`src/rtl/seq1010_tx.sv`:
```
// seq1010_tx: serializes words MSB-first onto w_o and runs a reference 1010 Mealy detector on the stream
module seq1010_tx #(
  parameter int   WIDTH    = 8,
  parameter int   CNT_W    = 8,
  parameter logic IDLE_BIT = 1'b0
) (
  input  logic             clk_i,
  input  logic             rstn,
  input  logic [WIDTH-1:0] data_i,
  input  logic             valid_i,
  output logic             ready_o,
  output logic             w_o,
  output logic             w_valid_o,
  output logic             busy_o,
  output logic             z_exp_o,
  output logic [CNT_W-1:0] match_cnt_o
);
  localparam int BW = $clog2(WIDTH);
  localparam logic [0:0] IDLE = 1'b0, SHIFT = 1'b1;
  localparam logic [1:0] S0 = 2'd0, S1 = 2'd1, S2 = 2'd2, S3 = 2'd3;
  logic [0:0]       state;
  logic [WIDTH-1:0] shreg;
  logic [BW-1:0]    bit_cnt;
  logic [1:0]       model, model_nx;
  logic             last, accept;
  assign last        = state == SHIFT && bit_cnt == BW'(WIDTH - 1);
  assign ready_o     = rstn && (state == IDLE || last);
  assign accept      = valid_i && ready_o;
  assign w_o         = state == SHIFT ? shreg[WIDTH-1] : IDLE_BIT;
  assign w_valid_o   = state == SHIFT;
  assign busy_o      = state == SHIFT;
  assign z_exp_o     = model == S3 && !w_o;
  // Model also steps on idle bits, so idle gaps break a pattern in progress
  always_comb
    model_nx = w_o ? (model == S2 ? S3 : S1) : (model == S1 || model == S3 ? S2 : S0);
  always_ff @(posedge clk_i) begin
    if (!rstn) begin
      state       <= IDLE;
      shreg       <= '0;
      bit_cnt     <= '0;
      model       <= S0;
      match_cnt_o <= '0;
    end else begin
      model <= model_nx;
      if (z_exp_o && !(&match_cnt_o)) match_cnt_o <= match_cnt_o + 1'b1;
      if (accept) begin
        state   <= SHIFT;
        shreg   <= data_i;
        bit_cnt <= '0;
      end else if (state == SHIFT) begin
        state   <= last ? IDLE : SHIFT;
        shreg   <= shreg << 1;
        bit_cnt <= bit_cnt + 1'b1;
      end
    end
  end
endmodule

```
`config.mk`:
```
export PLATFORM = asap7
export DESIGN_NAME = seq1010_tx
export DESIGN_NICKNAME = d
export VERILOG_FILES = /design/src/rtl/seq1010_tx.sv
export SDC_FILE = /design/constraint.sdc
export NUM_CORES = 1
export LEC_CHECK = 0
export BUFFER_PORTS_ARGS = -buffer_cell BUFx2_ASAP7_75t_R
export CORE_ASPECT_RATIO = 0.8
export CORE_UTILIZATION = 43
export CORNER = BC
export DETAILED_ROUTE_END_ITERATION = 8
export PLACE_DENSITY = 0.69
export REMOVE_ABC_BUFFERS = 1
export SETUP_SLACK_MARGIN = 2.0
export SYNTH_ARGS = -nofsm -noshare
export SYNTH_HDL_FRONTEND = slang
export SYNTH_SLANG_ARGS = --single-unit
```
`constraint.sdc`:
```
# times in ps, capacitances in fF
create_clock -name clk_i -period 150 [get_ports clk_i]
set_input_delay 7.5 -clock clk_i [delete_from_list [all_inputs] [get_ports clk_i]]
set_output_delay 7.5 -clock clk_i [all_outputs]
set_load 5 [all_outputs]
```
==> flow_summary.ini, run 1 <==
[floorplan]
placement_rows = 19
die-width_um = 8.69
die_y_um = 7.35
die-area_sq_um = 63.8
num_io_pins = 24
placeable_area_sq_um = 34.1
initial_utilization_pct = 45.1

[sta]
setup_skew_ps = 4.05
shortest_period_the_worst_path_allows_ps = 165
slew_viol_final = 0
timing.setup.tns_ps = -149
finalCritPeriodShare_pct = 110
grt_setup_unrepaired = yes
worst_hold_slack_ps = 4.60
tightestPinTransition_ps = 42.0
slew_headroom_pct = 86.9
finalSetupViolations = 20
finalHoldViolations = 0
fmax_ghz = 6.06
worst_slack_ps = -15.0

[place]
place.detailed.instances = 203
globalplace.congestion = 0.510
instance_area_after_placement_sq_um = 20.1
dp_hpwl_um = 224
port_buffers = 23

[routing]
initialDrtViolationCount = 8
drt-pass1-iter-count = 2
drc = 0
wire_per_inst_um = 1.66
num_vias = 1463
drt.antenna.violating_nets = 0
finalWirelength_um = 406
route.detailed.vias_per_inst = 6.00

[cells_and_area]
area_delta_synth_final_pct = 65.3
mostFrequentLayoutCells = BUFx2_ASAP7_75t_R, BUFx3_ASAP7_75t_R, DFFHQNx1_ASAP7_75t_R, BUFx6f_ASAP7_75t_R, INVx1_ASAP7_75t_R
layout.cells.non_filler = 244
insertedDiodeCount = 0
final_area_sq_um = 25.4
final_layout_size_suffix_gt1_share_pct = 54.9
mostFrequentLayoutCell = BUFx2_ASAP7_75t_R
finish.net_count = 218

[clock_network]
ctsHtreeMaxLevel = 1
clkSinkCount = 22
tritoncts.num_buffers = 3
cts-root-buf = BUFx2_ASAP7_75t_R
cts_tree = built
clk-insertion-delay-late_ps = 37
max-clock-path-buffers = 2
clkSlewWorstSetupHoldPaths_ps = 30

[worst_setup_path]
critical_path_peak_fanout = 2
reg2reg_setup_slack_ps = -11
startpoint_type = flop
r2r.worst_path.cells = 7
arrival_ps = 158
critPathRequiredTime_ps = 143
worstSetupPathType = reg2out
reg2reg_end = match_cnt_o[2]
crit_path_end_kind = output port
rr_startpoint = shreg[7]

[power]
cellPowerDensity_nw_per_um2 = 19200
leakagePower_uw = 0.0195
power.ir.vdd_worst_mv = 5.38

[outcome]
run_status = finished, violations left
violations = negative setup slack

[hold_path]
worstHoldStart = data_i[3]
min_to = shreg[3]
hold_path_depth = 4
min-delay-path-class = in2reg

[synthesis]
syn_area_sq_um = 15.4
netlist-cell-type-count = 22
yosys_warnings = 1
synth.avg_cell_area_sq_um = 0.127
yosysSeqAreaShare_pct = 41.7
postSynthRegisterBits = 22
synth_cells = 121

[run]
max_cap_violations = 0

[global_route]
grt.total_usage_pct = 7.48
overflow = 0
grt_max_degree = 14
first_global_vias = 1411
grt_first_pass_wirelength_um = 609
-- area by class of cell --
class | instances | area (sq um)
inverter | 13 | 0.671
tap | 38 | 1.11
timing repair buffer | 85 | 8.47
clock buffer | 4 | 0.335
fill | 155 | 8.65
multi-input combinational | 82 | 8.43
sequential | 22 | 6.42
-- how the worst max path moves through the flow --
stage / from / to / slack [ps] / depth (start not counted)
after floorplan: busy_o / shreg[2] / -82 / 4
after global placement: match_cnt_o[3] / match_cnt_o[6] / -5 / 4
after detailed placement: match_cnt_o[3] / match_cnt_o[6] / -7 / 4
after CTS: shreg[7] / z_exp_o / -13 / 5
after global routing: busy_o / z_exp_o / -20 / 5
final: busy_o / z_exp_o / -15 / 5
-- cell usage after synthesis --
library cell / n / share of area, %
AOI21x1_ASAP7_75t_R: 2 / 1.5
AND4x1_ASAP7_75t_R: 8 / 5.3
NAND2x1_ASAP7_75t_R: 14 / 8.0
OR3x1_ASAP7_75t_R: 8 / 4.5
NOR2x2_ASAP7_75t_R: 1 / 0.95
OR4x1_ASAP7_75t_R: 4 / 2.7
XOR2x2_ASAP7_75t_R: 1 / 1.0
OR3x2_ASAP7_75t_R: 1 / 0.66
OR5x1_ASAP7_75t_R: 1 / 0.76
BUFx2_ASAP7_75t_R: 4 / 1.9
OR2x2_ASAP7_75t_R: 1 / 0.57
AO21x1_ASAP7_75t_R: 9 / 5.1
AND2x2_ASAP7_75t_R: 3 / 1.7
OA21x2_ASAP7_75t_R: 7 / 4.6
INVx1_ASAP7_75t_R: 13 / 3.7
NOR2x1_ASAP7_75t_R: 4 / 2.3
OAI21x1_ASAP7_75t_R: 7 / 5.3
BUFx6f_ASAP7_75t_R: 1 / 0.95
NOR3x1_ASAP7_75t_R: 1 / 1.0
OA211x2_ASAP7_75t_R: 3 / 2.3
AND3x1_ASAP7_75t_R: 6 / 3.4
DFFHQNx1_ASAP7_75t_R: 22 / 42
-- per-stage QoR --
stage	utilization, %	worst slack, ps	power, uW
floorplan	-	-81.7	300
global placement	59.1	-5.07	327
detailed placement	59.1	-6.55	328
CTS	70.9	-13.2	471
global route	74.6	-19.9	500
finish	74.6	-15.0	489
-- state kept, by name, indices dropped and copies added, names as in the netlist --
register     cells
bit_cnt          3
shreg            8
model            2
busy_o           1
match_cnt_o      8
-- power by group --
group | leakage [uW] | switching [uW] | internal (uW)
combinational | 0.0157 | 51.9 | 77.8
sequential | 0.00358 | 11.2 | 234
clock | 0.000217 | 70.6 | 43.3
total | 0.0195 | 134 | 355
-- worst max-delay path, cell delays in order, from the launching register on --
cell	delay, ps
DFFHQNx1_ASAP7_75t_R	51
NOR2x2_ASAP7_75t_R	11
OR3x2_ASAP7_75t_R	27
BUFx6f_ASAP7_75t_R	14
INVx3_ASAP7_75t_R	5
BUFx6f_ASAP7_75t_R	13
-- timing repair --
item	4_1_cts	5_1_grt
cloned	1	0
setup endpoints to repair	16	23
endpoints found under the hold margin	15	0
gates resized for setup	36	14
pin swaps	14	13
hold buffers	19	0
setup buffers	11	7
-- cells by family after synthesis --
family | count (synthesis) | synth area share (%)
simple gates | 52 | 31.8
buf+inv | 18 | 6.54
compound gates | 28 | 18.9
flops | 22 | 41.7
xor+xnor | 1 | 1.04
-- metal layers --
layer / vias to the layer above / GRT usage [%] / routed length [um]
M7: - / 0 / 0
M6: 0 / 0 / 0
M5: 0 / 2.66 / 19
M4: 20 / 2.56 / 32
M3: 93 / 15.8 / 208
M2: 760 / 15.4 / 145
M1: 590 / - / -
Power figures use the tool's default switching activity.
==> run 2: changes to the inputs <==
--- a/config.mk
+++ b/config.mk
@@ -10,7 +10,8 @@
 export CORE_UTILIZATION = 43
 export CORNER = BC
 export DETAILED_ROUTE_END_ITERATION = 8
-export PLACE_DENSITY = 0.69
+export GPL_TIMING_DRIVEN = 0
+export PLACE_DENSITY = 0.66
 export REMOVE_ABC_BUFFERS = 1
 export SETUP_SLACK_MARGIN = 2.0
 export SYNTH_ARGS = -nofsm -noshare
==> constraint.sdc (replaced) <==
# times in ps, capacitances in fF
create_clock -name clk_i -period 190 [get_ports clk_i]
set_input_delay 9.5 -clock clk_i [delete_from_list [all_inputs] [get_ports clk_i]]
set_output_delay 9.5 -clock clk_i [all_outputs]
set_load 5 [all_outputs]
==> run 2 against run 1 <==
Compared with the run above:
- register-to-register slack better by 27 ps
- worst setup slack better by 23 ps
- critical path type unchanged
- largest cell class is now multi-input gates
- clock skew down 0.55 ps
- the flow now finishes without violations
- largest power group unchanged
==> flow_summary.ini, run 2 (synthesis gave the netlist of run 1 again) <==
[worst_setup_path]
r2r.worst_path.cells = 5
critical_path_peak_fanout = 8
rr_startpoint = busy_o
reg2reg_setup_slack_ps = 16
startpoint_type = flop
arrival_ps = 173
crit_path_end_kind = output port
reg2reg_end = shreg[2]
critPathRequiredTime_ps = 181
worstSetupPathType = reg2out

[global_route]
grt.total_usage_pct = 5.79
grt_first_pass_wirelength_um = 475
overflow = 0
first_global_vias = 1171
grt_max_degree = 24

[power]
cellPowerDensity_nw_per_um2 = 17500
leakagePower_uw = 0.0118
power.ir.vdd_worst_mv = 4.20
fin_total_pwr_uw = 343

[routing]
m3RoutedLength_um = 143
finalWirelength_um = 280
drt-pass1-iter-count = 2
drc = 0
routed-wl-m4_um = 20
routed_length_on_m2_um = 105
num_vias = 1208
wire_per_inst_um = 1.39
route.detailed.vias_per_inst = 6.01
initialDrtViolationCount = 23
drt.antenna.violating_nets = 0

[cells_and_area]
mostFrequentLayoutCell = BUFx2_ASAP7_75t_R
mostFrequentLayoutCells = BUFx2_ASAP7_75t_R, DFFHQNx1_ASAP7_75t_R, NAND2x1_ASAP7_75t_R, INVx1_ASAP7_75t_R, AO21x1_ASAP7_75t_R
finish.net_count = 175
reg.largest.list = match_cnt_o: 8 flops, shreg: 8 flops, bit_cnt: 3 flops
insertedDiodeCount = 0
final_layout_size_suffix_gt1_share_pct = 39.9
area_delta_synth_final_pct = 27.5

[sta]
finalHoldViolations = 0
tightestPinTransition_ps = 62.6
shortest_period_the_worst_path_allows_ps = 182
setup_skew_ps = 3.50
finalSetupViolations = 0
timing.setup.tns_ps = 0
slew_viol_final = 0
grt_setup_unrepaired = yes
worst_slack_ps = 7.78
worst_hold_slack_ps = 2.17
finalCritPeriodShare_pct = 95.9
slew_headroom_pct = 80.5
fmax_ghz = 5.49

[clock_network]
max-clock-path-buffers = 2
tritoncts.num_buffers = 3
cts_tree = built
clkSlewWorstSetupHoldPaths_ps = 29
clkSinkCount = 22
ctsHtreeMaxLevel = 1
cts-root-buf = BUFx2_ASAP7_75t_R
clk-insertion-delay-late_ps = 36

[floorplan]
die-area_sq_um = 63.8
placement_rows = 19
initial_utilization_pct = 45.1
die_y_um = 7.35
die-width_um = 8.69
num_io_pins = 24
placeable_area_sq_um = 34.1

[place]
pre_cts_ws_ps = -35.1
dp_hpwl_um = 192
globalplace.congestion = 0.478
port_buffers = 23

[hold_path]
hold_path_depth = 3
min_to = busy_o
min-delay-path-class = in2reg
worstHoldStart = valid_i

[run]
max_cap_violations = 0

[outcome]
run_status = complete, no violations
-- run 2: changes by cell type in the layout (fill, tap and decap cells not counted), sizes merged --
cell,change
OAI21,-1
BUF,-42
-- run 2: per-stage QoR --
step                std cells  util [%]  area (sq um)
finish                    201      57.6          19.6
detailed placement        177      52.0          17.7
global placement          177      52.0          17.7
CTS                       200      57.2          19.5
floorplan                 116         -          14.9
global route              201      57.6          19.6
-- run 2: final cells by class --
| class | count | area (sq um) |
|---|---|---|
| timing repair buffer | 43 | 3.21 |
| inverter | 13 | 0.569 |
| tap | 38 | 1.11 |
| clock buffer | 4 | 0.335 |
| sequential | 22 | 6.43 |
| fill | 203 | 14.5 |
| multi-input combinational | 81 | 7.96 |
-- run 2: worst max-delay path: stages (launching register included) --
cell and delay, ps:
DFFHQNx1_ASAP7_75t_R 49, NOR2x2_ASAP7_75t_R 18, OR3x2_ASAP7_75t_R 35, INVx1_ASAP7_75t_R 12
BUFx2_ASAP7_75t_R 21
-- run 2: what timing repair did --
action	in CTS	in global routing
hold buffers	17	0
setup buffers	2	1
endpoints found under the setup margin	22	2
hold endpoints to repair	10	0
gates resized for setup	1	1
-- run 2: how the worst max path moves through the flow --
stage,startpoint,end,slack [ps],cells past startpoint
2_1_floorplan,busy_o,shreg[2],-42,4
3_3_place_gp,busy_o,match_cnt_o[6],-34,4
3_5_place_dp,busy_o,match_cnt_o[6],-35,4
4_1_cts,shreg[7],z_exp_o,5,4
5_1_grt,shreg[7],z_exp_o,2,4
6_report,shreg[7],z_exp_o,8,4
-- run 2: per-layer routing --
layer,vias to the layer above,share of wire (%),global-route usage (%)
M1,502,-,-
M2,631,38,11.6
M3,58,51,12.2
M4,17,7.1,2.49
M5,0,4.3,1.94
M6,0,0,0
M7,-,0,0
-- run 2: power breakdown --
part / internal, uW / switching, uW / total, uW
Combinational: 32.1 / 28.6 / 60.7
Sequential: 185 / 8.50 / 193
Clock: 34.2 / 54.7 / 88.9
==> run 3: changes to the inputs <==
--- a/config.mk
+++ b/config.mk
@@ -9,6 +9,7 @@
 export CORE_ASPECT_RATIO = 0.8
 export CORE_UTILIZATION = 43
 export CORNER = BC
+export CTS_BUF_LIST = BUFx4_ASAP7_75t_R BUFx8_ASAP7_75t_R
 export DETAILED_ROUTE_END_ITERATION = 8
 export GPL_TIMING_DRIVEN = 0
 export PLACE_DENSITY = 0.66
==> constraint.sdc (replaced) <==
# times in ps, capacitances in fF
create_clock -name clk_i -period 210 [get_ports clk_i]
set_input_delay 10.5 -clock clk_i [delete_from_list [all_inputs] [get_ports clk_i]]
set_output_delay 10.5 -clock clk_i [all_outputs]
set_load 5 [all_outputs]
==> run 3 against run 2 <==
Compared with the run above:
- final cell count down 0.50%
- clock power up 18%
- final area up 0.15%
- non-clock buffer count down 1
- count of clock-buffer cells in the layout unchanged
- flip-flop and latch count unchanged
- worst hold slack worse by 0.080 ps
- worst setup slack better by 16 ps
- sequential power down 9%
- utilization up 0.086 points
==> flow_summary.ini, run 3 (synthesis gave the netlist of run 1 again) <==
[hold_path]
min-delay-path-class = in2reg
worstHoldStart = valid_i

[cells_and_area]
register_area_sq_um = 6.43
filler_cell_count = 202
final_area_sq_um = 19.6
reg.largest.list = match_cnt_o: 8 flops, shreg: 8 flops, bit_cnt: 3 flops
area_delta_synth_final_pct = 27.7
final_layout_size_suffix_gt1_share_pct = 39.5
finish.net_count = 174
total_area_of_multi_input_combinational_cells_sq_um = 7.96
mostFrequentLayoutCell = BUFx2_ASAP7_75t_R
mostFrequentLayoutCells = BUFx2_ASAP7_75t_R, DFFHQNx1_ASAP7_75t_R, NAND2x1_ASAP7_75t_R, INVx1_ASAP7_75t_R, AO21x1_ASAP7_75t_R
insertedDiodeCount = 0

[sta]
shortest_period_the_worst_path_allows_ps = 186
slew_viol_final = 0
finalCritPeriodShare_pct = 88.7
slew_headroom_pct = 80.8
finalHoldViolations = 0
grt_setup_unrepaired = no
finalSetupViolations = 0
setup_skew_ps = 1.96
fmax_ghz = 5.37
timing.setup.tns_ps = 0
tightestPinTransition_ps = 61.3
worst_slack_ps = 23.8

[place]
globalplace.congestion = 0.478
port_buffers = 23
instance_area_after_placement_sq_um = 17.7
dp_hpwl_um = 192
pre_cts_ws_ps = -15.1

[floorplan]
die_y_um = 7.35
die-area_sq_um = 63.8
placement_rows = 19
placeable_area_sq_um = 34.1
num_io_pins = 24
die-width_um = 8.69
initial_utilization_pct = 45.1

[worst_setup_path]
crit_path_end_kind = output port
critPathRequiredTime_ps = 200
rr_startpoint = busy_o
arrival_ps = 176
startpoint_type = flop
worst_path_cell_chain = NOR2x2, OR3x2, INVx1, BUFx2
worst_path_max_delay_cell = DFFHQNx1_ASAP7_75t_R
critical_path_peak_fanout = 8
slowest_delay_ps = 48
critPathLaunch = shreg[7]
worstSetupPathType = reg2out

[routing]
finalWirelength_um = 277
initialDrtViolationCount = 33
routed-wl-m4_um = 17
drt.antenna.violating_nets = 0
route.detailed.vias_per_inst = 6.03
num_vias = 1205
routed_length_on_m2_um = 108
drt-pass1-iter-count = 3
m3RoutedLength_um = 139
wire_per_inst_um = 1.39
drc = 0

[clock_network]
clkSinkCount = 22
max-clock-path-buffers = 2
tritoncts.num_buffers = 3
ctsHtreeMaxLevel = 1
clk-insertion-delay-late_ps = 39
cts_tree = built
clkSlewWorstSetupHoldPaths_ps = 18
cts-root-buf = BUFx4_ASAP7_75t_R

[power]
leakagePower_uw = 0.0118
cellPowerDensity_nw_per_um2 = 17000
power.ir.vdd_worst_mv = 4.55

[run]
max_cap_violations = 0

[outcome]
run_status = complete, no violations

[global_route]
grt_max_degree = 24
first_global_vias = 1180
overflow = 0
grt.total_usage_pct = 5.82
grt_first_pass_wirelength_um = 477
## run 3: cell types whose count changed in the layout (fill, tap and decap cells not counted), sizes merged
cell,change
BUF,-1
## run 3: routing by layer
metal | vias to the layer above | track usage, % | part of all wire (%)
M1 | 500 | - | -
M2 | 637 | 11.7 | 39
M3 | 51 | 12.3 | 50
M4 | 17 | 2.49 | 6.1
M5 | 0 | 1.94 | 4.3
M6 | 0 | 0 | 0
M7 | - | 0 | 0
## run 3: area by class of cell
cell class / instances / share of cell area, %
timing repair buffer: 42 / 15.7
sequential: 22 / 32.7
multi-input combinational: 81 / 40.5
tap: 38 / 5.64
inverter: 13 / 2.90
clock buffer: 4 / 2.45
## run 3: report_power, final
| part | internal, uW | switching, uW | leakage, uW |
|---|---|---|---|
| Clock | 55.8 | 48.8 | 0.000381 |
| Combinational | 28.0 | 25.5 | 0.00783 |
| Sequential | 168 | 7.79 | 0.00362 |
## run 3: final timing paths
kind | to | slack (ps) | depth (start not counted)
min reg2reg | match_cnt_o[7] | 42 | 1
min | busy_o | 2 | 3
max reg2reg | shreg[2] | 34 | 5
max | z_exp_o | 24 | 4
## run 3: metrics by stage
| step | instances | utilization (%) | hold slack, ps | power (uW) |
|---|---|---|---|---|
| floorplan | 116 | - | 9.96 | 215 |
| global placement | 177 | 52.0 | 25.9 | 226 |
| detailed placement | 177 | 52.0 | 26.0 | 226 |
| CTS | 200 | 57.6 | 1.15 | 336 |
| global route | 200 | 57.6 | 2.35 | 342 |
| finish | 200 | 57.6 | 2.09 | 333 |
## run 3: worst max-delay path: cells and delay by family, from the launching register on
kind                   cells  cell delay (ps)
buffers and inverters      2               32
AND/OR/NAND/NOR            2               54
flip-flops                 1               48
## run 3: repair_timing
action	CTS	global route
hold buffers	17	0
setup buffers	2	0
gates resized for setup	1	0
endpoints found under the hold margin	10	0
endpoints found under the setup margin	13	0
